This design was run with a modified .lib file in place of the original IHP SG13G2 PDK's. Gate delays, capacitances and power were changed (see the excerpt below), so these are not the results of the original IHP SG13G2. The PDK's .lef, .gds and wire RC files are unchanged.

### src/rtl/asteroid_field_if.sv
`default_nettype none
// +----------------------------------------------------------------------------+
// | Module   : asteroid_field_if                                                |
// | Brief    : Bundle between the game top and asteroid_field_ctrl: frame and   |
// |            drawing flags in; obstacle positions and hit status out.         |
// | Revision : 1.0  initial release                                             |
// +----------------------------------------------------------------------------+
interface asteroid_field_if #(
  parameter int N_OBJ        = 10,
  parameter int SCREEN_CORDW = 16,
  parameter int HIT_CNTW     = 8
);
  logic                          en;
  logic                          frame;
  logic                          ship_drawing;
  logic [N_OBJ-1:0]              obj_drawing;
  logic [N_OBJ*SCREEN_CORDW-1:0] obj_x;
  logic [N_OBJ*SCREEN_CORDW-1:0] obj_y;
  logic [N_OBJ-1:0]              hit_mask;
  logic                          collision;
  logic [HIT_CNTW-1:0]           hit_count;
  logic                          busy;

  // Game top / testbench side
  modport master (
    output en, frame, ship_drawing, obj_drawing,
    input  obj_x, obj_y, hit_mask, collision, hit_count, busy
  );

  // Field controller side
  modport slave (
    input  en, frame, ship_drawing, obj_drawing,
    output obj_x, obj_y, hit_mask, collision, hit_count, busy
  );
endinterface
`default_nettype wire

### src/rtl/asteroid_field_ctrl.sv
`default_nettype none
// +----------------------------------------------------------------------------+
// | Module   : asteroid_field_ctrl                                              |
// | Brief    : Steps N_OBJ falling obstacles once per frame, respawns hit or    |
// |            off-screen ones at an LFSR-derived x, and accumulates per-pixel  |
// |            ship/obstacle overlap into a hit mask and saturating counter.    |
// | Revision : 1.0  initial release                                             |
// +----------------------------------------------------------------------------+
module asteroid_field_ctrl #(
  parameter int          N_OBJ        = 10,
  parameter int          SCREEN_CORDW = 16,
  parameter int          H_RES        = 640,
  parameter int          V_RES        = 480,
  parameter int          OBJ_W        = 40,
  parameter int          DX           = 1,
  parameter int          DY           = 3,
  parameter logic [15:0] LFSR_SEED    = 16'hACE1,
  parameter int          HIT_CNTW     = 8
) (
  input  wire logic       clk_pix,
  input  wire logic       rst,
  asteroid_field_if.slave bus
);

  localparam int c_IDXW = (N_OBJ > 1) ? $clog2(N_OBJ) : 1;
  localparam int c_W1   = SCREEN_CORDW + 1;
  // Wide enough for hit_count plus a popcount of up to 32 hits
  localparam int c_SUMW = ((HIT_CNTW > 6) ? HIT_CNTW : 6) + 1;

  localparam logic [c_W1-1:0]   c_VRES    = c_W1'(V_RES);
  localparam logic [c_W1-1:0]   c_XLIM    = c_W1'(H_RES - OBJ_W);
  localparam logic [15:0]       c_XMOD    = 16'(H_RES - OBJ_W);
  localparam logic [15:0]       c_LFSR_TAPS = 16'hB400;
  localparam logic [c_SUMW-1:0] c_CNT_MAX = {{(c_SUMW-HIT_CNTW){1'b0}}, {HIT_CNTW{1'b1}}};

  typedef enum logic [0:0] {
    S_SCAN = 1'b0,
    S_MOVE = 1'b1
  } state_t;

  state_t                          r_state;
  state_t                          w_state_nxt;
  logic [c_IDXW-1:0]               r_idx;
  logic                            w_last;
  logic [N_OBJ-1:0]                r_acc;
  logic [N_OBJ-1:0]                w_acc_cur;
  logic [N_OBJ-1:0]                r_hit_mask;
  logic                            r_collision;
  logic [HIT_CNTW-1:0]             r_hit_count;
  logic [HIT_CNTW-1:0]             w_hit_count_nxt;
  logic [c_SUMW-1:0]               w_pop;
  logic [c_SUMW-1:0]               w_sum;
  logic [15:0]                     r_lfsr;
  logic [15:0]                     w_rnd_full;
  logic [SCREEN_CORDW-1:0]         w_rnd_x;
  logic [N_OBJ*SCREEN_CORDW-1:0]   w_obj_x;
  logic [N_OBJ*SCREEN_CORDW-1:0]   w_obj_y;

  assign w_last     = (r_idx == c_IDXW'(N_OBJ - 1));
  // Overlap seen this very cycle is folded in, so a frame pulse coinciding
  // with an overlap still credits it to the frame being closed.
  assign w_acc_cur  = bus.en ? (r_acc | ({N_OBJ{bus.ship_drawing}} & bus.obj_drawing))
                             : r_acc;
  assign w_rnd_full = r_lfsr % c_XMOD;
  assign w_rnd_x    = SCREEN_CORDW'(w_rnd_full);

  // State register
  always_ff @(posedge clk_pix or posedge rst) begin
    if (rst) r_state <= S_SCAN;
    else     r_state <= w_state_nxt;
  end

  // Next-state: a pass starts only on an enabled frame and always runs to the end
  always_comb begin
    w_state_nxt = r_state;
    case (r_state)
      S_SCAN:  if (bus.frame && bus.en) w_state_nxt = S_MOVE;
      S_MOVE:  if (w_last) w_state_nxt = S_SCAN;
      default: w_state_nxt = S_SCAN;
    endcase
  end

  // Obstacle index walks 0..N_OBJ-1 during a pass, parked at 0 otherwise
  always_ff @(posedge clk_pix or posedge rst) begin
    if (rst)                             r_idx <= '0;
    else if (r_state == S_MOVE && !w_last) r_idx <= r_idx + 1'b1;
    else                                 r_idx <= '0;
  end

  // Popcount of the closing frame's hits and saturating add
  always_comb begin
    w_pop = '0;
    for (int i = 0; i < N_OBJ; i++) w_pop = w_pop + c_SUMW'(w_acc_cur[i]);
    w_sum           = c_SUMW'(r_hit_count) + w_pop;
    w_hit_count_nxt = (w_sum > c_CNT_MAX) ? {HIT_CNTW{1'b1}} : w_sum[HIT_CNTW-1:0];
  end

  // Overlap accumulation while scanning; commit to hit status on frame
  always_ff @(posedge clk_pix or posedge rst) begin
    if (rst) begin
      r_acc       <= '0;
      r_hit_mask  <= '0;
      r_collision <= 1'b0;
      r_hit_count <= '0;
    end else if (r_state == S_SCAN) begin
      if (bus.frame) begin
        r_hit_mask  <= w_acc_cur;
        r_collision <= |w_acc_cur;
        r_hit_count <= w_hit_count_nxt;
        r_acc       <= '0;
      end else begin
        r_acc       <= w_acc_cur;
      end
    end
  end

  // Galois LFSR advances once per obstacle update so each gets a fresh x
  always_ff @(posedge clk_pix or posedge rst) begin
    if (rst)                    r_lfsr <= LFSR_SEED;
    else if (r_state == S_MOVE) r_lfsr <= {1'b0, r_lfsr[15:1]} ^ (r_lfsr[0] ? c_LFSR_TAPS : 16'h0000);
  end

  for (genvar gi = 0; gi < N_OBJ; gi++) begin : g_obj
    localparam logic [SCREEN_CORDW-1:0] c_X0 = SCREEN_CORDW'(gi * (H_RES / N_OBJ));

    logic [SCREEN_CORDW-1:0] r_x;
    logic [SCREEN_CORDW-1:0] r_y;
    logic [c_W1-1:0]         w_x_sum;
    logic [c_W1-1:0]         w_y_sum;
    logic                    w_sel;

    assign w_sel   = (r_state == S_MOVE) && (r_idx == c_IDXW'(gi));
    assign w_x_sum = {1'b0, r_x} + c_W1'(DX);
    assign w_y_sum = {1'b0, r_y} + c_W1'(DY);

    // Move, wrap or respawn this obstacle on its slot of the pass
    always_ff @(posedge clk_pix or posedge rst) begin
      if (rst) begin
        r_x <= c_X0;
        r_y <= '0;
      end else if (w_sel) begin
        if (r_hit_mask[gi] || (w_y_sum >= c_VRES)) begin
          r_x <= w_rnd_x;
          r_y <= '0;
        end else begin
          r_y <= w_y_sum[SCREEN_CORDW-1:0];
          r_x <= (w_x_sum >= c_XLIM) ? '0 : w_x_sum[SCREEN_CORDW-1:0];
        end
      end
    end

    assign w_obj_x[gi*SCREEN_CORDW +: SCREEN_CORDW] = r_x;
    assign w_obj_y[gi*SCREEN_CORDW +: SCREEN_CORDW] = r_y;
  end

  assign bus.obj_x     = w_obj_x;
  assign bus.obj_y     = w_obj_y;
  assign bus.hit_mask  = r_hit_mask;
  assign bus.collision = r_collision;
  assign bus.hit_count = r_hit_count;
  assign bus.busy      = (r_state == S_MOVE);

endmodule
`default_nettype wire

### src/flat_wrapper.sv
// flat-port wrapper written by rule: the top's interface ports become plain ports
module asteroid_field_ctrl_flat 
#(
  parameter int          N_OBJ        = 10,
  parameter int          SCREEN_CORDW = 16,
  parameter int          H_RES        = 640,
  parameter int          V_RES        = 480,
  parameter int          OBJ_W        = 40,
  parameter int          DX           = 1,
  parameter int          DY           = 3,
  parameter logic [15:0] LFSR_SEED    = 16'hACE1,
  parameter int          HIT_CNTW     = 8
)
  (clk_pix, rst, bus_en, bus_frame, bus_ship_drawing, bus_obj_drawing, bus_obj_x, bus_obj_y, bus_hit_mask, bus_collision, bus_hit_count, bus_busy);
  asteroid_field_if #(.N_OBJ(N_OBJ), .SCREEN_CORDW(SCREEN_CORDW), .HIT_CNTW(HIT_CNTW)) bus_i ();
  input  wire logic clk_pix;
  input  wire logic rst;
  input wire logic [$bits(bus_i.en)-1:0] bus_en;
  input wire logic [$bits(bus_i.frame)-1:0] bus_frame;
  input wire logic [$bits(bus_i.ship_drawing)-1:0] bus_ship_drawing;
  input wire logic [$bits(bus_i.obj_drawing)-1:0] bus_obj_drawing;
  output wire logic [$bits(bus_i.obj_x)-1:0] bus_obj_x;
  output wire logic [$bits(bus_i.obj_y)-1:0] bus_obj_y;
  output wire logic [$bits(bus_i.hit_mask)-1:0] bus_hit_mask;
  output wire logic [$bits(bus_i.collision)-1:0] bus_collision;
  output wire logic [$bits(bus_i.hit_count)-1:0] bus_hit_count;
  output wire logic [$bits(bus_i.busy)-1:0] bus_busy;
  assign bus_i.en = bus_en;
  assign bus_i.frame = bus_frame;
  assign bus_i.ship_drawing = bus_ship_drawing;
  assign bus_i.obj_drawing = bus_obj_drawing;
  assign bus_obj_x = bus_i.obj_x;
  assign bus_obj_y = bus_i.obj_y;
  assign bus_hit_mask = bus_i.hit_mask;
  assign bus_collision = bus_i.collision;
  assign bus_hit_count = bus_i.hit_count;
  assign bus_busy = bus_i.busy;
  asteroid_field_ctrl #(.N_OBJ(N_OBJ), .SCREEN_CORDW(SCREEN_CORDW), .H_RES(H_RES), .V_RES(V_RES), .OBJ_W(OBJ_W), .DX(DX), .DY(DY), .LFSR_SEED(LFSR_SEED), .HIT_CNTW(HIT_CNTW)) u_core (.clk_pix(clk_pix), .rst(rst), .bus(bus_i));
endmodule
### config.mk
export PLATFORM = ihp-sg13g2
export DESIGN_NAME = asteroid_field_ctrl_flat
export DESIGN_NICKNAME = d
export VERILOG_FILES = /design/src/rtl/asteroid_field_if.sv /design/src/rtl/asteroid_field_ctrl.sv /design/src/flat_wrapper.sv
export SDC_FILE = /design/constraint.sdc
export NUM_CORES = 1
export LEC_CHECK = 0
export BUFFER_PORTS_ARGS = -buffer_cell sg13g2_buf_4
export CORE_MARGIN = 35
export CORE_UTILIZATION = 30
export CTS_BUF_LIST = sg13g2_buf_2
export DETAILED_ROUTE_END_ITERATION = 6
export GPL_TIMING_DRIVEN = 1
export LIB_FILES = /design/modified/sg13g2_stdcell_typ_1p20V_25C.lib
export PLACE_DENSITY_LB_ADDON = 0.3
export SLEW_MARGIN = 40
export SYNTH_ARGS = -nofsm -noshare
export SYNTH_HDL_FRONTEND = slang
export SYNTH_SLANG_ARGS = --single-unit
### constraint.sdc
create_clock -name clk_pix -period 13 [get_ports clk_pix]
set_input_delay 1.95 -clock clk_pix [delete_from_list [all_inputs] [get_ports clk_pix]]
set_output_delay 1.95 -clock clk_pix [all_outputs]
set_load 0.01 [all_outputs]
### ihp-sg13g2_excerpts/config.mk
# Some lines of ihp-sg13g2/config.mk
# A value set with ?= is a default, which the design's own settings replace.
export DONT_USE_CELLS += \
sg13g2_lgcp_1 \
sg13g2_sighold \
sg13g2_slgcp_1 \
sg13g2_dfrbp_2
export IO_PLACER_V ?= Metal2
export IO_PLACER_H ?= Metal3
export CORE_MARGIN ?= 17.5
export PLACE_DENSITY ?= 0.65
export MIN_ROUTING_LAYER    ?= Metal2
export MAX_ROUTING_LAYER    ?= Metal5
### ihp-sg13g2_excerpts/tech.lef
# Some lines of ihp-sg13g2/lef/sg13g2_tech.lef
LAYER Metal2
  TYPE ROUTING ;
  DIRECTION VERTICAL ;
  PITCH 0.48 ;
  WIDTH 0.20 ;
END Metal2
LAYER Metal3
  TYPE ROUTING ;
  DIRECTION HORIZONTAL ;
  PITCH 0.42 ;
  WIDTH 0.20 ;
END Metal3
LAYER Metal4
  TYPE ROUTING ;
  DIRECTION VERTICAL ;
  PITCH 0.48 ;
  WIDTH 0.20 ;
END Metal4
LAYER Metal5
  TYPE ROUTING ;
  DIRECTION HORIZONTAL ;
  PITCH 0.42 ;
  WIDTH 0.20 ;
END Metal5
# Some lines of ihp-sg13g2/lef/sg13g2_stdcell.lef
SITE CoreSite
  CLASS CORE ;
  SIZE 0.48 BY 3.78 ;
END CoreSite
### ihp-sg13g2_excerpts/setRC.tcl
# Some lines of ihp-sg13g2/setRC.tcl
# Resistance in kohm and capacitance in pF, per um of wire. Final timing uses extracted values instead.
set_layer_rc -layer Metal2 -resistance 2.53519E-03 -capacitance 1.69121E-04
set_layer_rc -layer Metal3 -resistance 1.54329E-03 -capacitance 1.82832E-04
set_layer_rc -layer Metal4 -resistance 6.31424E-04 -capacitance 1.66454E-04
set_layer_rc -layer Metal5 -resistance 6.84051E-04 -capacitance 8.57431E-05
set_wire_rc -signal -resistance 2.07259E-03 -capacitance 1.73072E-04
set_wire_rc -clock -resistance 2.48603E-03 -capacitance 1.44812E-04
### ihp-sg13g2_excerpts/modified/cells.lib
/* modified .lib: these are not the original PDK's values */
/* An excerpt, not the whole library; the values are the modified ones that the flow read. It holds,
   for a selection of cell families, the type with the most instances after synthesis of run 1. Some
   cells of the worst setup path after layout of run 1 are included. Some of that path's arcs have
   their delay table, with only the index points near the path's slews and loads. Of an arc's
   conditions, only those that set its delay on the path are kept. Further tables are examples, with
   their first few index points only. Other cells, attributes and tables are omitted. */
/* /design/modified/sg13g2_stdcell_typ_1p20V_25C.lib (modified) */
library (sg13g2_stdcell_typ_1p20V_25C) {
  delay_model : table_lookup;
  capacitive_load_unit (1,pf);
  leakage_power_unit : "1pW";
  time_unit : "1ns";
  voltage_unit : "1V";
  nom_voltage : 1.2;
  power_lut_template (POWER_7x7ds1) {
    variable_1 : input_transition_time;
    variable_2 : total_output_net_capacitance;
  }
  lu_table_template (TIMING_DELAY_7x7ds1) {
    variable_1 : input_net_transition;
    variable_2 : total_output_net_capacitance;
  }
  power_lut_template (passive_POWER_7x1ds1) {
    variable_1 : input_transition_time;
  }
  cell (sg13g2_a21oi_1) {
    area : 9.072;
    cell_leakage_power : 72.1205;
    pin (Y) {
      direction : "output";
      function : "!((A1*A2)+B1)";
    }
    pin (A1) {
      direction : "input";
      capacitance : 0.0029235;
    }
    pin (A2) {
      direction : "input";
      capacitance : 0.00295801;
    }
    pin (B1) {
      direction : "input";
      capacitance : 0.00279194;
    }
  }
  cell (sg13g2_a221oi_1) {
    area : 14.5152;
    pin (Y) {
      direction : "output";
      function : "!((A1*A2)+(B1*B2)+C1)";
      timing () {
        related_pin : "A2";
        timing_sense : negative_unate;
        timing_type : combinational;
        when : "(A1 * B1 * !B2 * !C1)";
        cell_rise (TIMING_DELAY_7x7ds1) {
          index_1 ("0.0186, 0.0966, 0.174, 0.3294");
          index_2 ("0.001, 0.0234, 0.039");
          values ( \
            "0.130483, 0.350107, 0.50106", \
            "0.163777, 0.384783, 0.535964", \
            "0.186395, 0.410544, 0.561966", \
            "0.22025, 0.457093, 0.610288" \
          );
        }
      }
    }
    pin (A1) {
      direction : "input";
      capacitance : 0.00287755;
    }
    pin (A2) {
      direction : "input";
      capacitance : 0.0029124;
    }
    pin (B1) {
      direction : "input";
      capacitance : 0.00283679;
    }
    pin (B2) {
      direction : "input";
      capacitance : 0.00292997;
    }
    pin (C1) {
      direction : "input";
      capacitance : 0.00277022;
    }
  }
  cell (sg13g2_and2_1) {
    area : 9.072;
    cell_leakage_power : 159.628;
    pin (X) {
      direction : "output";
      function : "(A*B)";
    }
    pin (A) {
      direction : "input";
      capacitance : 0.00205947;
    }
    pin (B) {
      direction : "input";
      capacitance : 0.00205426;
    }
  }
  cell (sg13g2_and4_1) {
    area : 14.5152;
    pin (X) {
      direction : "output";
      function : "(A*B*C*D)";
      timing () {
        related_pin : "B";
        timing_sense : positive_unate;
        timing_type : combinational;
        cell_fall (TIMING_DELAY_7x7ds1) {
          index_1 ("0.0186, 0.0966");
          index_2 ("0.001, 0.0234, 0.039");
          values ( \
            "0.0676465, 0.12417, 0.158422", \
            "0.1044, 0.161924, 0.196366" \
          );
        }
      }
    }
    pin (A) {
      direction : "input";
      capacitance : 0.00191951;
    }
    pin (B) {
      direction : "input";
      capacitance : 0.00202159;
    }
    pin (C) {
      direction : "input";
      capacitance : 0.00201786;
    }
    pin (D) {
      direction : "input";
      capacitance : 0.00202431;
    }
  }
  cell (sg13g2_buf_1) {
    area : 7.2576;
    cell_leakage_power : 87.1504;
    pin (X) {
      direction : "output";
      function : "A";
      timing () {
        related_pin : "A";
        timing_sense : positive_unate;
        timing_type : combinational;
        cell_fall (TIMING_DELAY_7x7ds1) {
          index_1 ("0.0186, 0.0966");
          index_2 ("0.039, 0.0648");
          values ( \
            "0.0956586, 0.134113", \
            "0.118647, 0.157132" \
          );
        }
      }
      internal_power () {
        related_pin : "A";
        rise_power (POWER_7x7ds1) {
          index_1 ("0.0186, 0.0966, 0.174");
          index_2 ("0.001, 0.0234, 0.039");
          values ( \
            "0.0113146, 0.0121264, 0.0121055", \
            "0.0107772, 0.0114426, 0.0115947", \
            "0.0108525, 0.0113406, 0.0113577" \
          );
        }
      }
    }
    pin (A) {
      direction : "input";
      capacitance : 0.00203705;
    }
  }
  cell (sg13g2_dfrbpq_1) {
    area : 48.9888;
    cell_leakage_power : 612.619;
    pin (Q) {
      direction : "output";
      function : "IQ";
      timing () {
        related_pin : "CLK";
        timing_sense : non_unate;
        timing_type : rising_edge;
        cell_rise (TIMING_DELAY_7x7ds1) {
          index_1 ("0.0186, 0.0966, 0.174");
          index_2 ("0.001, 0.0234, 0.039");
          values ( \
            "0.12505, 0.177245, 0.211898", \
            "0.155106, 0.207762, 0.242507", \
            "0.175642, 0.2282, 0.262937" \
          );
        }
      }
    }
    pin (CLK) {
      direction : "input";
      capacitance : 0.00293586;
      internal_power () {
        rise_power (passive_POWER_7x1ds1) {
          index_1 ("0.0186, 0.0966, 0.174");
          values ( \
            "0.0154655, 0.0149247, 0.0149617" \
          );
        }
      }
    }
    pin (D) {
      direction : "input";
      capacitance : 0.0015048;
    }
    pin (RESET_B) {
      direction : "input";
      capacitance : 0.00539186;
    }
    ff (IQ,IQN) {
      clear : "RESET_B'";
      clocked_on : "CLK";
      next_state : "D";
    }
  }
  cell (sg13g2_inv_1) {
    area : 5.4432;
    cell_leakage_power : 72.4537;
    pin (Y) {
      direction : "output";
      function : "!(A)";
      timing () {
        related_pin : "A";
        timing_sense : negative_unate;
        timing_type : combinational;
        cell_rise (TIMING_DELAY_7x7ds1) {
          index_1 ("0.0186, 0.0966, 0.174");
          index_2 ("0.001, 0.0234, 0.039");
          values ( \
            "0.0180969, 0.0747093, 0.112761", \
            "0.0350534, 0.112094, 0.151661", \
            "0.0435242, 0.141706, 0.185889" \
          );
        }
      }
    }
    pin (A) {
      direction : "input";
      capacitance : 0.0031542;
    }
  }
  cell (sg13g2_mux2_1) {
    area : 18.144;
    cell_leakage_power : 201.998;
    pin (X) {
      direction : "output";
      function : "(!S*A0)+(S*A1)";
      timing () {
        related_pin : "A0";
        timing_sense : positive_unate;
        timing_type : combinational;
        cell_rise (TIMING_DELAY_7x7ds1) {
          index_1 ("0.0186, 0.0966, 0.174");
          index_2 ("0.001, 0.0234");
          values ( \
            "0.074652, 0.141382", \
            "0.108209, 0.175254", \
            "0.131045, 0.198933" \
          );
        }
      }
    }
    pin (A0) {
      direction : "input";
      capacitance : 0.00250249;
    }
    pin (A1) {
      direction : "input";
      capacitance : 0.00259615;
    }
    pin (S) {
      direction : "input";
      capacitance : 0.00454528;
    }
  }
  cell (sg13g2_nand2_1) {
    area : 7.2576;
    cell_leakage_power : 105.619;
    pin (Y) {
      direction : "output";
      function : "!(A*B)";
    }
    pin (A) {
      direction : "input";
      capacitance : 0.00279935;
    }
    pin (B) {
      direction : "input";
      capacitance : 0.00288878;
    }
  }
  cell (sg13g2_nand4_1) {
    area : 10.8864;
    pin (Y) {
      direction : "output";
      function : "!(A*B*C*D)";
      timing () {
        related_pin : "C";
        timing_sense : negative_unate;
        timing_type : combinational;
        cell_fall (TIMING_DELAY_7x7ds1) {
          index_1 ("0.174, 0.3294, 0.6408");
          index_2 ("0.001, 0.0234");
          values ( \
            "0.150998, 0.385199", \
            "0.183562, 0.442789", \
            "0.227358, 0.540966" \
          );
        }
      }
    }
    pin (A) {
      direction : "input";
      capacitance : 0.0027849;
    }
    pin (B) {
      direction : "input";
      capacitance : 0.00292003;
    }
    pin (C) {
      direction : "input";
      capacitance : 0.0029382;
    }
    pin (D) {
      direction : "input";
      capacitance : 0.00290936;
    }
  }
  cell (sg13g2_nor2_1) {
    area : 7.2576;
    cell_leakage_power : 58.0465;
    pin (Y) {
      direction : "output";
      function : "!(A+B)";
      timing () {
        related_pin : "A";
        timing_sense : negative_unate;
        timing_type : combinational;
        cell_rise (TIMING_DELAY_7x7ds1) {
          index_1 ("0.0186, 0.0966, 0.174");
          index_2 ("0.001, 0.0234, 0.039");
          values ( \
            "0.0474011, 0.195396, 0.296846", \
            "0.07414, 0.230565, 0.332357", \
            "0.0886688, 0.261251, 0.364341" \
          );
        }
      }
    }
    pin (A) {
      direction : "input";
      capacitance : 0.00322312;
    }
    pin (B) {
      direction : "input";
      capacitance : 0.0030942;
    }
  }
  cell (sg13g2_o21ai_1) {
    area : 9.072;
    cell_leakage_power : 93.7136;
    pin (Y) {
      direction : "output";
      function : "!((A1+A2)*B1)";
      timing () {
        related_pin : "A2";
        timing_sense : negative_unate;
        timing_type : combinational;
        cell_fall (TIMING_DELAY_7x7ds1) {
          index_1 ("0.0186, 0.0966");
          index_2 ("0.001, 0.0234");
          values ( \
            "0.0275257, 0.0935711", \
            "0.0437959, 0.118119" \
          );
        }
      }
      internal_power () {
        related_pin : "B1";
        rise_power (POWER_7x7ds1) {
          index_1 ("0.0186, 0.0966, 0.174");
          index_2 ("0.001, 0.0234");
          values ( \
            "0.00343502, 0.00447668", \
            "0.00312394, 0.00399795", \
            "0.00342469, 0.00370454" \
          );
        }
      }
    }
    pin (A1) {
      direction : "input";
      capacitance : 0.00320297;
    }
    pin (A2) {
      direction : "input";
      capacitance : 0.00317357;
    }
    pin (B1) {
      direction : "input";
      capacitance : 0.00304915;
    }
  }
  cell (sg13g2_or2_1) {
    area : 9.072;
    cell_leakage_power : 79.2775;
    pin (X) {
      direction : "output";
      function : "(A+B)";
      timing () {
        related_pin : "A";
        timing_sense : positive_unate;
        timing_type : combinational;
        cell_rise (TIMING_DELAY_7x7ds1) {
          index_1 ("0.0186, 0.0966");
          index_2 ("0.001, 0.0234, 0.039");
          values ( \
            "0.0400204, 0.0868621, 0.1177", \
            "0.0664066, 0.11362, 0.144495" \
          );
        }
      }
    }
    pin (A) {
      direction : "input";
      capacitance : 0.00209844;
    }
    pin (B) {
      direction : "input";
      capacitance : 0.00195255;
    }
  }
  cell (sg13g2_tielo) {
    area : 7.2576;
    cell_leakage_power : 40.4936;
    pin (L_LO) {
      direction : "output";
      function : "0";
    }
  }
  cell (sg13g2_xnor2_1) {
    area : 14.5152;
    cell_leakage_power : 124.651;
    pin (Y) {
      direction : "output";
      function : "!(A^B)";
      timing () {
        related_pin : "B";
        timing_sense : non_unate;
        timing_type : combinational;
        cell_fall (TIMING_DELAY_7x7ds1) {
          index_1 ("0.0186, 0.0966, 0.174, 0.3294");
          index_2 ("0.0234, 0.039");
          values ( \
            "0.109638, 0.160863", \
            "0.138854, 0.190762", \
            "0.163746, 0.218063", \
            "0.204823, 0.265778" \
          );
        }
      }
    }
    pin (A) {
      direction : "input";
      capacitance : 0.00505961;
    }
    pin (B) {
      direction : "input";
      capacitance : 0.00457948;
    }
  }
}
(results with the modified .lib)
### Word level (Yosys, flattened, before mapping)

Cells that the tools add are included.

| cells by class | value |
|---|---|
| add/sub/neg operators | 31 |
| divide/modulo/power cells | 1 |
| order comparisons | 21 |
| equality and inequality tests | 9 |
| muxes and demuxes | 38 |
| bitwise operators | 4 |
| reductions and logical operators | 26 |

Operators with widths:

| cell | number |
|---|---|
| 16-bit 2-to-1 mux | 31 |
| 16-bit by 1-bit adder with 17-bit output, second input constant | 10 |
| 16-bit by 2-bit adder with 17-bit output, second input constant | 10 |
| 17-bit by 10-bit >= comparator with 1-bit output, second input constant | 10 |
| 17-bit by 9-bit >= comparator with 1-bit output, second input constant | 10 |
| 9-bit by 1-bit adder with 9-bit output | 8 |
| 10-bit 2-to-1 mux | 2 |
| 4-bit by 3-bit == test with 1-bit output, second input constant | 4 |
| 16-bit by 10-bit modulo with 16-bit output, second input constant | 1 |
| 15-bit by 16-bit bitwise XOR with 16-bit output | 1 |
| 1-bit logical AND | 12 |
| 10-bit bitwise AND | 1 |
| 1-bit logical OR | 10 |
| 10-bit OR | 1 |
| 10-bit OR reduction | 1 |
| 8-bit by 9-bit adder with 9-bit output | 1 |
| 9-bit by 8-bit > comparator with 1-bit output, second input constant | 1 |
| 4-bit by 2-bit == test with 1-bit output, second input constant | 2 |
| 4-bit == test, second input constant | 2 |
| 8-bit 2-to-1 mux | 1 |
| 4-bit by 1-bit adder with 4-bit output, second input constant | 1 |
| 4-bit by 1-bit == test with 1-bit output, second input constant | 1 |
| 4-bit zero test | 1 |
| 4-bit 2-to-1 mux | 1 |
| other kinds (6) | 7 |

| word-level totals | value |
|---|---|
| register bits | 370 |
| output and inout port bits | 340 |
| word-level logic and storage cells | 157 |

### Longest topological paths before layout

Gate-level depths: netlist of run 1.

| logic depth | value |
|---|---|
| word-level depth | 15 |
| depth in mapped cells | 35 |
| mapped depth without buffers | 19 |

### Least setup slack after synthesis of run 1

OpenSTA, ideal clock, no wires.

| timing path | value |
|---|---|
| kind | in2reg |
| start point | in bus_ship_drawing |
| end point | reg u_core.r_hit_count[6] (netlist: u_core.bus.hit_count[6]) |
| setup time | 97 ps |
| data arrival time | 4074 ps |
| data required time | 12903 ps |
| setup slack | 8829 ps |
| stages | 23 |
| cell sequence | and2_1 > buf_1 > buf_1 > a21oi_1 > buf_1 > xnor2_1 > xnor2_1 > nand2_1 > a21o_1 > a221oi_1 > o21ai_1 > xnor2_1 > nand2b_1 > o21ai_1 > a22oi_1 > a21o_1 > o21ai_1 > nor2_1 > o21ai_1 > and2_1 > buf_1 > nor2b_1 > mux2_1 |

| on the way | value |
|---|---|
| cells in the longest elaborated chain, start to end | 15 |

Ends and longest elaborated chain:

| item | line | source |
|---|---|---|
| start, declared | flat_wrapper.sv:20 | `input wire logic [$bits(bus_i.ship_drawing)-1:0] bus_ship_drawing;` |
| 10-bit bitwise AND (*) | asteroid_field_ctrl.sv:62 | `assign w_acc_cur = bus.en ? (r_acc \| ({N_OBJ{bus.ship_drawing}} & bus.obj_drawing))` |
| 10-bit OR (*) | asteroid_field_ctrl.sv:62 |  |
| 10-bit 2-to-1 mux (*) | asteroid_field_ctrl.sv:62 |  |
| 1-bit by 1-bit adder with 2-bit output | asteroid_field_ctrl.sv:93 | `for (int i = 0; i < N_OBJ; i++) w_pop = w_pop + c_SUMW'(w_acc_cur[i]);` |
| 9-bit by 1-bit adder with 9-bit output (7 in a row) | asteroid_field_ctrl.sv:93 |  |
| 9-bit by 1-bit adder with 9-bit output (*) | asteroid_field_ctrl.sv:93 |  |
| 8-bit by 9-bit adder with 9-bit output (*) | asteroid_field_ctrl.sv:94 | `w_sum = c_SUMW'(r_hit_count) + w_pop;` |
| 9-bit by 8-bit > comparator with 1-bit output | asteroid_field_ctrl.sv:95 | `w_hit_count_nxt = (w_sum > c_CNT_MAX) ? {HIT_CNTW{1'b1}} : w_sum[HIT_CNTW-1:0];` |
| 8-bit 2-to-1 mux (*) | asteroid_field_ctrl.sv:95 |  |
| end signal, assigned | asteroid_field_ctrl.sv:109 | `r_hit_count <= w_hit_count_nxt;` |
| end, declared | asteroid_field_ctrl.sv:49 | `logic [HIT_CNTW-1:0] r_hit_count;` |

Every way passes the cells marked *; elsewhere a longest branch is shown, timed or not.
A chain may end at the register's enable or synchronous reset.

### Final worst setup path of run 1

| timing path | value |
|---|---|
| start point | reg u_core.r_lfsr[15] |
| end point | reg u_core.g_obj[2].r_x[5] |

| on the way | value |
|---|---|
| cells in the longest elaborated chain, start to end | 2 |

Ends and longest elaborated chain:

| item | line | source |
|---|---|---|
| start, declared | asteroid_field_ctrl.sv:53 | `logic [15:0] r_lfsr;` |
| start signal, assigned | asteroid_field_ctrl.sv:120 | `else if (r_state == S_MOVE) r_lfsr <= {1'b0, r_lfsr[15:1]} ^ (r_lfsr[0] ? c_LFSR_TAPS : 16'h0000);` |
| 16-bit by 10-bit modulo with 16-bit output | asteroid_field_ctrl.sv:64 | `assign w_rnd_full = r_lfsr % c_XMOD;` |
| 16-bit 2-to-1 mux | asteroid_field_ctrl.sv:142 | `if (r_hit_mask[gi] \|\| (w_y_sum >= c_VRES)) begin` |
| end signal, assigned | asteroid_field_ctrl.sv:143 | `r_x <= w_rnd_x;` |
| end signal, assigned | asteroid_field_ctrl.sv:147 | `r_x <= (w_x_sum >= c_XLIM) ? '0 : w_x_sum[SCREEN_CORDW-1:0];` |
| end, declared | asteroid_field_ctrl.sv:126 | `logic [SCREEN_CORDW-1:0] r_x;` |

No other way between the ends.

### The excerpt's cells in the synthesized netlist of run 1

Instances and area:

| cell type | number | area of all instances (µm²) |
|---|---|---|
| buf_1 | 472 | 3425.6 |
| o21ai_1 | 313 | 2839.5 |
| dfrbpq_1 | 240 | 11757.3 |
| nand2_1 | 224 | 1625.7 |
| nor2_1 | 158 | 1146.7 |
| a21oi_1 | 139 | 1261.0 |
| inv_1 | 95 | 517.1 |
| and2_1 | 73 | 662.3 |
| a221oi_1 | 53 | 769.3 |
| xnor2_1 | 44 | 638.7 |
| mux2_1 | 32 | 580.6 |
| nand4_1 | 30 | 326.6 |
| or2_1 | 19 | 172.4 |
| and4_1 | 11 | 159.7 |
| tielo | 1 | 7.3 |
| other types (23) | 604 | 6577.8 |
| total | 2508 | 32467.4 |

### Cell delays on the worst setup path of the routed design of run 1

With extracted wires. A load is pins plus wire; the timer also models wire resistance, so a delay can differ from the table's value at that load.

| launch | value |
|---|---|
| kind | reg2reg |
| clock arrival at the launching flip-flop | 0.3706 ns |

Arcs:

| cell type | timing arc | edges | input wire delay (ns) | input transition (ns) | load capacitance (pF) | arc delay (ns) | output arrival (ns) |
|---|---|---|---|---|---|---|---|
| dfrbpq_1 | CLK->Q | rise->rise | 0.0000 | 0.0324 | 0.0225 | 0.1804 | 0.5510 |
| buf_1 | A->X | rise->rise | 0.0003 | 0.0787 | 0.0332 | 0.1128 | 0.6641 |
| nand2b_1 | A_N->Y | rise->rise | 0.0007 | 0.0946 | 0.0048 | 0.1176 | 0.7824 |
| o21ai_1 | A2->Y | rise->fall | 0.0000 | 0.0507 | 0.0216 | 0.0980 | 0.8805 |
| a221oi_1 | A1->Y | fall->rise | 0.0001 | 0.1019 | 0.0279 | 0.4163 | 1.2969 |
| buf_1 | A->X | rise->rise | 0.0005 | 0.4388 | 0.0371 | 0.1720 | 1.4694 |
| nand3b_1 | A_N->Y | rise->rise | 0.0004 | 0.1059 | 0.0106 | 0.1460 | 1.6157 |
| nand4_1 | B->Y | rise->fall | 0.0001 | 0.0789 | 0.0314 | 0.4144 | 2.0303 |
| nand3_1 | B->Y | fall->rise | 0.0006 | 0.4471 | 0.0201 | 0.2874 | 2.3183 |
| a221oi_1 | B2->Y | rise->fall | 0.0002 | 0.2310 | 0.0063 | 0.1543 | 2.4727 |
| xnor2_1 | B->Y | fall->rise | 0.0000 | 0.1076 | 0.0314 | 0.2137 | 2.6864 |
| nand2_1 | A->Y | rise->fall | 0.0004 | 0.2302 | 0.0094 | 0.1575 | 2.8444 |
| a221oi_1 | A2->Y | fall->rise | 0.0001 | 0.1199 | 0.0245 | 0.4035 | 3.2480 |
| nand4_1 | C->Y | rise->fall | 0.0001 | 0.3952 | 0.0233 | 0.4625 | 3.7105 |
| nand2_2 | B->Y | fall->rise | 0.0004 | 0.3850 | 0.0202 | 0.1799 | 3.8909 |
| xnor2_1 | B->Y | rise->fall | 0.0002 | 0.1395 | 0.0251 | 0.1581 | 4.0492 |
| a22oi_1 | A2->Y | fall->rise | 0.0003 | 0.1308 | 0.0054 | 0.1397 | 4.1892 |
| nand3_1 | C->Y | rise->fall | 0.0001 | 0.0991 | 0.0147 | 0.2085 | 4.3977 |
| a221oi_1 | A2->Y | fall->rise | 0.0001 | 0.1992 | 0.0181 | 0.3644 | 4.7622 |
| buf_1 | A->X | rise->rise | 0.0003 | 0.3145 | 0.0316 | 0.1490 | 4.9114 |
| nand3_1 | A->Y | rise->fall | 0.0002 | 0.0912 | 0.0034 | 0.1022 | 5.0138 |
| and4_1 | B->X | fall->fall | 0.0000 | 0.0884 | 0.0128 | 0.1307 | 5.1445 |
| buf_1 | A->X | fall->fall | 0.0001 | 0.0512 | 0.0643 | 0.1407 | 5.2852 |
| o21ai_1 | A1->Y | fall->rise | 0.0040 | 0.1364 | 0.0025 | 0.0810 | 5.3702 |

| end of the path | value |
|---|---|
| data arrival time | 5.3703 ns |
| data required time | 13.2663 ns |
| setup slack | 7.8960 ns |

(results with the modified .lib)
==> results of run 1 <==
## per-layer routing
metal | vias to the layer above | global-route usage
Metal4 | 2 | 0.002184
Metal3 | 399 | 0.1175
Metal2 | 7875 | 0.1634
Metal5 | - | 0.0004036
Metal1 | 8456 | -
## placed cells by master (no fill, tap or decap)
cell type	Yosys	final
inv_2	2	7
nor2b_1	54	54
buf_2	27	97
xnor2_1	44	44
inv_4	1	1
nor2b_2	3	3
nor4_2	2	2
nor3_2	5	5
inv_1	95	125
nand3b_1	17	17
a21oi_1	139	139
or2_1	19	19
or4_1	10	10
nor2_1	158	158
tielo	1	130
nand2_1	224	224
nand2b_1	77	77
and3_1	19	19
a21o_1	65	65
nor3_1	80	80
xor2_1	11	11
and2_1	73	73
a221oi_1	53	53
nor2_2	2	2
a22oi_1	81	81
dfrbpq_1	240	240
buf_4	15	224
buf_1	472	148
nand4_1	30	30
a21oi_2	8	8
nand2_2	6	6
mux2_1	32	32
or3_1	9	9
and4_1	11	11
o21ai_1	313	313
nor4_1	23	23
nand3_1	74	74
## stage by stage
stage / util / setup WS, ps / cells / cell area [µm²]
floorplan: - / 7221 / 2637 / 33410
global placement: 0.3138 / 8176 / 2482 / 33540
detailed placement: 0.3138 / 7998 / 2482 / 33540
CTS: 0.3239 / 7969 / 2614 / 34620
global route: 0.3239 / 7354 / 2614 / 34620
finish: 0.3239 / 7896 / 2614 / 34620
## worst paths after layout
| check | endpoint | startpoint | slack (ps) |
|---|---|---|---|
| min | u_core.g_obj[1].r_y[3]$_DFFE_PP0P_ | u_core.g_obj[1].r_y[3]$_DFFE_PP0P_ | 230 |
| min reg2reg | u_core.g_obj[1].r_y[3]$_DFFE_PP0P_ | u_core.g_obj[1].r_y[3]$_DFFE_PP0P_ | 230 |
| max reg2reg | u_core.g_obj[2].r_x[5]$_DFFE_PP0P_ | u_core.r_lfsr[15]$_DFFE_PP1P_ | 7900 |
| max in group asynchronous | u_core.g_obj[6].r_y[2]$_DFFE_PP0P_ | rst | 10310 |
| max | u_core.g_obj[2].r_x[5]$_DFFE_PP0P_ | u_core.r_lfsr[15]$_DFFE_PP1P_ | 7900 |
| min in group asynchronous | u_core.bus.hit_count[0]$_DFFE_PP0P_ | rst | 1920 |
## cell families (layout without fill, tap and decap cells)
kind of cell / after synthesis / after routing / share of synthesized area
flops: 240 / 240 / 0.3621
compound gates: 659 / 659 / 0.2061
buf+inv: 625 / 602 / 0.1459
simple gates: 896 / 896 / 0.2432
mux: 32 / 32 / 0.01788
other cells: 1 / 130 / 0.0002235
xor+xnor: 55 / 55 / 0.02459
## state kept, by name, summed over array words and instances (netlist names)
signal and flops:
u_core.r_idx 4, u_core.bus.collision 1, u_core.g_obj.r_x 100, u_core.r_acc 10
u_core.r_lfsr 16, u_core.bus.hit_mask 10, u_core.bus.hit_count 8, u_core.bus.busy 1
u_core.g_obj.r_y 90
## critical path, cell delays in order, from the launching register on
cell and delay [ps]:
dfrbpq_1 180, buf_1 110, nand2b_1 120, o21ai_1 100
a221oi_1 420, buf_1 170, nand3b_1 150, nand4_1 410
nand3_1 290, a221oi_1 150, xnor2_1 210, nand2_1 160
a221oi_1 400, nand4_1 460, nand2_2 180, xnor2_1 160
a22oi_1 140, nand3_1 210, a221oi_1 360, buf_1 150
nand3_1 100, and4_1 130, buf_1 140, o21ai_1 80
## layout make-up
| class | instances | area [µm²] | share of cell area |
|---|---|---|---|
| Clock buffer | 97 | 880.0 | 0.02542 |
| Clock inverter | 35 | 199.6 | 0.005766 |
| Inverter | 98 | 542.5 | 0.01567 |
| Multi-Input combinational cell | 1642 | 15970 | 0.4613 |
| Sequential cell | 240 | 11760 | 0.3396 |
| Tie cell | 130 | 943.5 | 0.02726 |
| Timing Repair Buffer | 372 | 4326 | 0.1250 |
==> results.py, run 1 <==
metrics = {
    "clock_network": {
        "htreeDepth": 4,
        "clockBufferDepth": 3,
        "clk-insertion-delay-late_ps": 390,
        "cts.clk_slew.worst_paths_ps": 30,
        "cts_root_buffer": "buf_2",
        "postCtsHoldBufs": 0,
        "clkSinkCount": 240,
        "numCtsBuffers": 85,
        "ctsResizeCount": 0,
        "cts_setup_buffers": 0,
        "cts_tree": "done",
    },
    "synthesis": {
        "yosys_warnings": 1,
        "syn-mean-instance-area_um2": 12.95,
        "yosysMostFrequentCell": "buf_1",
        "yosys.cell_types.count": 38,
        "yosys.area.top_type_share": 0.3621,
        "yosys-top-cells-count": "buf_1, o21ai_1, dfrbpq_1",
        "synthCells": 2508,
        "yosys_register_bits": 240,
        "ys_seq_area_frac": 0.3621,
        "synth.largest_area_cell": "dfrbpq_1",
        "synthTopCellsByArea": "dfrbpq_1, buf_1, o21ai_1, nand2_1, a21oi_1",
        "synthFlopType": "dfrbpq_1",
        "netlist_area_um2": 32470,
    },
    "grt": {
        "grt_pass1_wl_um": 127800,
        "grtUsageTotal": 0.06982,
        "grt_overflow": 0,
        "grt_antenna_before_repair": 1,
        "grt_max_degree": 17,
        "grt_pass1_vias": 16550,
    },
    "setup_path": {
        "cp.arrival_ps": 5370,
        "cp_max_fo": 8,
        "cp_data_required_time_ps": 13270,
        "worst_setup_path_start_kind": "register",
        "path_class": "reg2reg",
        "cp-end-kind": "register",
        "ff2ff_path_depth": 23,
    },
    "sta": {
        "fmax_ghz": 0.1959,
        "slew_viol_final": 0,
        "worstMarginPinSlew_ps": 614.9,
        "fin_setup_tns_ps": 0,
        "hold_ws_ps": 231.4,
        "rsz0062_at_grt": "no",
        "period_share": 0.3926,
        "skew_ps": 35.23,
        "setup_violations": 0,
        "layout_min_cycle_time_ps": 5104,
        "max_slew_margin": 0.7548,
        "drv_fanout": 1,
        "finalHoldViolations": 0,
    },
    "flow_run": {
        "cap_violations": 0,
    },
    "floorplanning": {
        "num_rows": 86,
        "die_w_um": 399.0,
        "ioPinCount": 355,
        "core_area_um2": 106900,
        "die_y_um": 399.0,
        "start_util": 0.3038,
        "nWellTaps": 0,
        "die_area_um2": 159200,
    },
    "place": {
        "port_buffers": 224,
        "dp.final_hpwl_um": 71630,
        "place_congestion": 0.5494,
    },
    "route": {
        "drt_first_pass_iters": 4,
        "drt-metal2-wl_um": 44780,
        "dr.max_layer_used": "Metal5",
        "ant_nets": 0,
        "wire_per_inst_um": 33.75,
        "routed-via-count": 16730,
        "routed_wl_um": 88230,
        "route.metal3.wl_um": 40760,
        "drt-initial-drc-count": 1076,
        "drc_errors": 0,
        "metal4_length_um": 2560,
        "viasPerCell": 6.401,
    },
    "final_layout": {
        "area_growth_pct": 6.610,
        "drive_gt1_frac": 0.1358,
        "nNetsFinal": 2584,
        "n_antenna_cell": 0,
        "nFillCells": 7139,
    },
    "status": {
        "status": "complete, but fails checks",
        "violations": "max-fanout violations",
    },
    "worst_hold_path": {
        "hold_class": "reg2reg",
        "min_delay_path_depth": 1,
    },
}
Power of run 1 is left out: the tool's default activity adds up to more than one toggle a clock period on the data nets, which glitch-free logic cannot reach.
==> run 2, diff against run 1 <==
==> constraint.sdc (replaced) <==
create_clock -name clk_pix -period 4.1 [get_ports clk_pix]
set_input_delay 0.615 -clock clk_pix [delete_from_list [all_inputs] [get_ports clk_pix]]
set_output_delay 0.615 -clock clk_pix [all_outputs]
set_load 0.01 [all_outputs]
(results with the modified .lib)
==> results.py, run 2 (synthesis results as in run 1) <==
metrics = {
    "route": {
        "drc_errors": 0,
        "routed-via-count": 17410,
        "routed_wl_um": 89290,
        "metal4_length_um": 3345,
        "drt-initial-drc-count": 1152,
        "ant_nets": 0,
        "viasPerCell": 6.461,
        "drt_first_pass_iters": 5,
        "wire_per_inst_um": 33.14,
        "drt-metal2-wl_um": 45560,
        "route.metal3.wl_um": 40200,
    },
    "clock_network": {
        "htreeDepth": 4,
        "postCtsHoldBufs": 0,
        "clkSinkCount": 240,
        "cts_root_buffer": "buf_2",
        "cts_tree": "done",
        "cts.clk_slew.worst_paths_ps": 40,
        "numCtsBuffers": 86,
        "clk-insertion-delay-late_ps": 390,
        "clockBufferDepth": 3,
    },
    "final_layout": {
        "area_growth_pct": 8.644,
        "finalInstanceArea_um2": 35280,
        "layout_commonest_cell": "o21ai_1",
        "biggestRegsByFlops": "u_core.g_obj.r_x: 100 flops, u_core.g_obj.r_y: 90 flops, u_core.r_lfsr: 16 flops",
        "n_antenna_cell": 0,
        "layout_common_cells": "o21ai_1, dfrbpq_1, buf_4",
        "nNetsFinal": 2670,
        "top_register": "u_core.g_obj.r_x",
        "drive_gt1_frac": 0.1414,
        "nFillCells": 7175,
        "largest_reg_flops": 100,
    },
    "floorplanning": {
        "die_area_um2": 159200,
        "nWellTaps": 0,
        "die_y_um": 399.0,
        "num_rows": 86,
        "start_util": 0.3038,
        "die_w_um": 399.0,
        "ioPinCount": 355,
        "core_area_um2": 106900,
    },
    "grt": {
        "grt_pass1_vias": 16780,
        "grtUsageTotal": 0.06996,
        "grt_antenna_before_repair": 1,
        "grt_max_degree": 17,
        "grt_pass1_wl_um": 128300,
        "grt_overflow": 0,
    },
    "sta": {
        "layout_min_cycle_time_ps": 3891,
        "fmax_ghz": 0.2570,
        "max_slew_margin": 0.7481,
        "slew_viol_final": 0,
        "finalHoldViolations": 0,
        "skew_ps": 22.77,
        "setup_violations": 0,
        "period_share": 0.9491,
        "drv_fanout": 1,
        "worstMarginPinSlew_ps": 631.7,
        "hold_ws_ps": 232.4,
    },
    "setup_path": {
        "path_class": "reg2reg",
        "critPathTopFamily": "compound AO/OA/AOI/OAI gates",
        "cpMostUsedCell": "buf_1",
        "cp_max_fo": 7,
        "cp-end-kind": "register",
        "slowest_delay_ps": 240,
        "slowest_stage": "nand4_1",
        "cp_data_required_time_ps": 4380,
        "path_buf_inv": 12,
        "worst_setup_path_start_kind": "register",
        "cp.arrival_ps": 4170,
    },
    "flow_run": {
        "cap_violations": 0,
    },
    "status": {
        "violations": "max-fanout violations",
        "status": "complete, but fails checks",
    },
    "place": {
        "post_dp_cell_area_um2": 33890,
        "dp.final_hpwl_um": 72270,
        "port_buffers": 224,
        "place_congestion": 0.5447,
    },
    "worst_hold_path": {
        "hold_class": "reg2reg",
    },
}
run 2: stage by stage:
step             util  cells  TNS, ps  setup slack, ps
2_1_floorplan       -   2637        0            856.1
3_3_place_gp   0.3170   2527        0            183.0
3_5_place_dp   0.3170   2527        0            32.94
4_1_cts        0.3271   2657        0            11.20
5_1_grt        0.3300   2694   -372.0           -38.19
6_report       0.3300   2694        0            208.8
run 2: what timing repair did:
action | CTS | global route
pin swaps | 1 | 24
setup endpoints to repair | 2 | 70
gates cloned | 0 | 0
setup buffers | 3 | 37
resized for setup | 0 | 9
run 2: layer usage:
layer	up-vias	track usage	share of wire
Metal1	8638	-	-
Metal5	-	0.0004248	0.0021
Metal3	585	0.1158	0.45
Metal4	11	0.001352	0.037
Metal2	8172	0.1669	0.51
run 2: worst paths after layout:
| kind | end | cells past startpoint | slack [ps] | startpoint |
|---|---|---|---|---|
| max | u_core.g_obj[0].r_x[9]$_DFFE_PP0P_ | 28 | 210 | u_core.r_lfsr[12]$_DFFE_PP0P_ |
| min | u_core.g_obj[2].r_y[3]$_DFFE_PP0P_ | 1 | 230 | u_core.g_obj[2].r_y[3]$_DFFE_PP0P_ |
| max reg2reg | u_core.g_obj[0].r_x[9]$_DFFE_PP0P_ | 28 | 210 | u_core.r_lfsr[12]$_DFFE_PP0P_ |
| min reg2reg | u_core.g_obj[2].r_y[3]$_DFFE_PP0P_ | 1 | 230 | u_core.g_obj[2].r_y[3]$_DFFE_PP0P_ |
| max in group asynchronous | u_core.g_obj[5].r_y[0]$_DFFE_PP0P_ | 8 | 2680 | rst |
| min in group asynchronous | u_core.bus.hit_count[6]$_DFFE_PP0P_ | 2 | 440 | rst |
run 2: cell type report:
| type | count | area [µm²] | area share |
|---|---|---|---|
| clock buffers | 97 | 880.0 | 0.02494 |
| clock inverters | 30 | 172.4 | 0.004886 |
| inverters | 98 | 544.3 | 0.01543 |
| multi-input cells | 1642 | 16000 | 0.4534 |
| flip-flops and latches | 240 | 11760 | 0.3333 |
| tie cells | 130 | 943.5 | 0.02674 |
| repair buffers | 457 | 4984 | 0.1413 |
Power of run 2 is left out for the same reason.
==> run 3, diff against run 2 <==
--- a/config.mk
+++ b/config.mk
@@ -13,6 +13,7 @@
 export GPL_TIMING_DRIVEN = 1
 export LIB_FILES = /design/modified/sg13g2_stdcell_typ_1p20V_25C.lib
 export PLACE_DENSITY_LB_ADDON = 0.3
+export REMOVE_ABC_BUFFERS = 1
 export SLEW_MARGIN = 40
 export SYNTH_ARGS = -nofsm -noshare
 export SYNTH_HDL_FRONTEND = slang
(results with the modified .lib)
==> results.py, run 3 (synthesis results as in run 1) <==
metrics = {
    "setup_path": {
        "path_class": "reg2reg",
        "slowest_stage": "o21ai_1",
        "slowest_delay_ps": 250,
        "worst_setup_path_start_kind": "register",
        "cp-end-kind": "register",
        "cp_data_required_time_ps": 4370,
        "cpMostUsedCell": "nand4_1",
        "cp_max_fo": 8,
        "cp.arrival_ps": 4070,
        "path_buf_inv": 4,
        "crit_chain": "nand2b_2 -> nand4_1 -> a22oi_1 -> nand4_1 -> a221oi_1 -> buf_2 -> nand3_1 -> buf_1 -> a221oi_1 -> xnor2_1 -> buf_1 -> nand4_1 -> nand3_1 -> o21ai_1 -> mux2_1 -> nand2b_1 -> a21oi_2 -> buf_1 -> nor3_2 -> nor2_2 -> mux2_1 -> nand4_1 -> o21ai_1",
        "critPathTopFamily": "simple AND/OR/NAND/NOR gates",
    },
    "final_layout": {
        "biggestRegsByFlops": "u_core.g_obj.r_x: 100 flops, u_core.g_obj.r_y: 90 flops, u_core.r_lfsr: 16 flops",
        "nNetsFinal": 2651,
        "layout_commonest_cell": "o21ai_1",
        "area_growth_pct": 8.343,
        "n_antenna_cell": 0,
        "layout_common_cells": "o21ai_1, dfrbpq_1, buf_4",
        "nFillCells": 7172,
        "top_register": "u_core.g_obj.r_x",
        "largest_reg_flops": 100,
        "drive_gt1_frac": 0.1429,
    },
    "route": {
        "ant_nets": 0,
        "wire_per_inst_um": 33.41,
        "route.metal3.wl_um": 42470,
        "routed-via-count": 17040,
        "drt-metal2-wl_um": 44590,
        "metal4_length_um": 2457,
        "drc_errors": 0,
        "drt-initial-drc-count": 1034,
        "drt_first_pass_iters": 5,
        "viasPerCell": 6.355,
        "routed_wl_um": 89580,
    },
    "worst_hold_path": {
        "hold_class": "reg2reg",
    },
    "floorplanning": {
        "die_area_um2": 159200,
        "die_w_um": 399.0,
        "num_rows": 86,
        "nWellTaps": 0,
        "start_util": 0.3038,
        "ioPinCount": 355,
        "core_area_um2": 106900,
        "die_y_um": 399.0,
    },
    "sta": {
        "drv_fanout": 1,
        "finalHoldViolations": 0,
        "slew_viol_final": 0,
        "worstMarginPinSlew_ps": 566.3,
        "max_slew_margin": 0.7741,
        "layout_min_cycle_time_ps": 3806,
        "timing.final.ws_setup_ps": 293.9,
        "setup_violations": 0,
        "period_share": 0.9283,
        "fmax_ghz": 0.2627,
        "skew_ps": 28.94,
    },
    "place": {
        "port_buffers": 224,
        "pre_cts_slack_ps": -20.08,
        "place_congestion": 0.5719,
        "dp.final_hpwl_um": 72840,
    },
    "grt": {
        "grt_pass1_wl_um": 129800,
        "grt_antenna_before_repair": 1,
        "grt_pass1_vias": 16900,
        "grt_overflow": 0,
        "grtUsageTotal": 0.07106,
        "grt_max_degree": 17,
    },
    "status": {
        "status": "complete, but fails checks",
        "violations": "max-fanout violations",
    },
    "clock_network": {
        "clkSinkCount": 240,
        "numCtsBuffers": 89,
        "clk-insertion-delay-late_ps": 380,
        "clockBufferDepth": 3,
        "htreeDepth": 4,
        "cts_tree": "done",
        "postCtsHoldBufs": 0,
        "cts.clk_slew.worst_paths_ps": 30,
        "cts_root_buffer": "buf_2",
    },
    "flow_run": {
        "cap_violations": 0,
    },
}
## run 3: changes by cell type in the layout (fill, tap and decap cells not counted), sizes merged
cell	change
buf	-22
inv	+9
## run 3: final timing paths
path	slack (ps)	to	from	depth (start not counted)
worst max-delay path	290	u_core.g_obj[7].r_x[4]$_DFFE_PP0P_	u_core.r_lfsr[10]$_DFFE_PP1P_	23
worst min-delay path	230	u_core.g_obj[7].r_y[3]$_DFFE_PP0P_	u_core.g_obj[7].r_y[3]$_DFFE_PP0P_	1
worst max register to register	290	u_core.g_obj[7].r_x[4]$_DFFE_PP0P_	u_core.r_lfsr[10]$_DFFE_PP1P_	23
worst min register to register	230	u_core.g_obj[7].r_y[3]$_DFFE_PP0P_	u_core.g_obj[7].r_y[3]$_DFFE_PP0P_	1
max in group asynchronous	2650	u_core.g_obj[6].r_x[3]$_DFFE_PP0P_	rst	7
min in group asynchronous	560	u_core.g_obj[8].r_y[0]$_DFFE_PP0P_	rst	2
## run 3: what timing repair did
item | 4_1_cts | 5_1_grt
hold endpoints to repair | 0 | 0
setup endpoints to repair | 17 | 70
setup buffers | 2 | 25
resized for setup | 0 | 8
pin swaps | 1 | 16
## run 3: final cells by class
class	instances	area (µm²)	share of cell area
flip-flops and latches	240	11760	0.3342
repair buffers	435	4828	0.1372
tie cells	130	943.5	0.02682
multi-input cells	1642	16000	0.4548
inverters	98	542.5	0.01542
clock buffers	97	880.0	0.02501
clock inverters	39	228.6	0.006499
## run 3: layer usage
layer | GRT usage | part of all wire | up-vias
Metal1 | - | - | 8616
Metal3 | 0.1231 | 0.47 | 479
Metal4 | 0.00007801 | 0.027 | 10
Metal5 | 0.00004248 | 0.00070 | -
Metal2 | 0.1645 | 0.50 | 7933
## run 3: per-stage QoR
stage	instance area [µm²]	hold WS [ps]	setup TNS, ps	utilization	std cells
6_report	35180	232.7	0	0.3291	2681
3_5_place_dp	33820	227.8	-163.1	0.3164	2518
4_1_cts	34950	236.9	0	0.3270	2656
2_1_floorplan	29210	233.4	-100020	-	2110
5_1_grt	35180	247.0	-215.2	0.3291	2681
3_3_place_gp	33820	225.1	0	0.3164	2518
Power of run 3 is left out for the same reason.
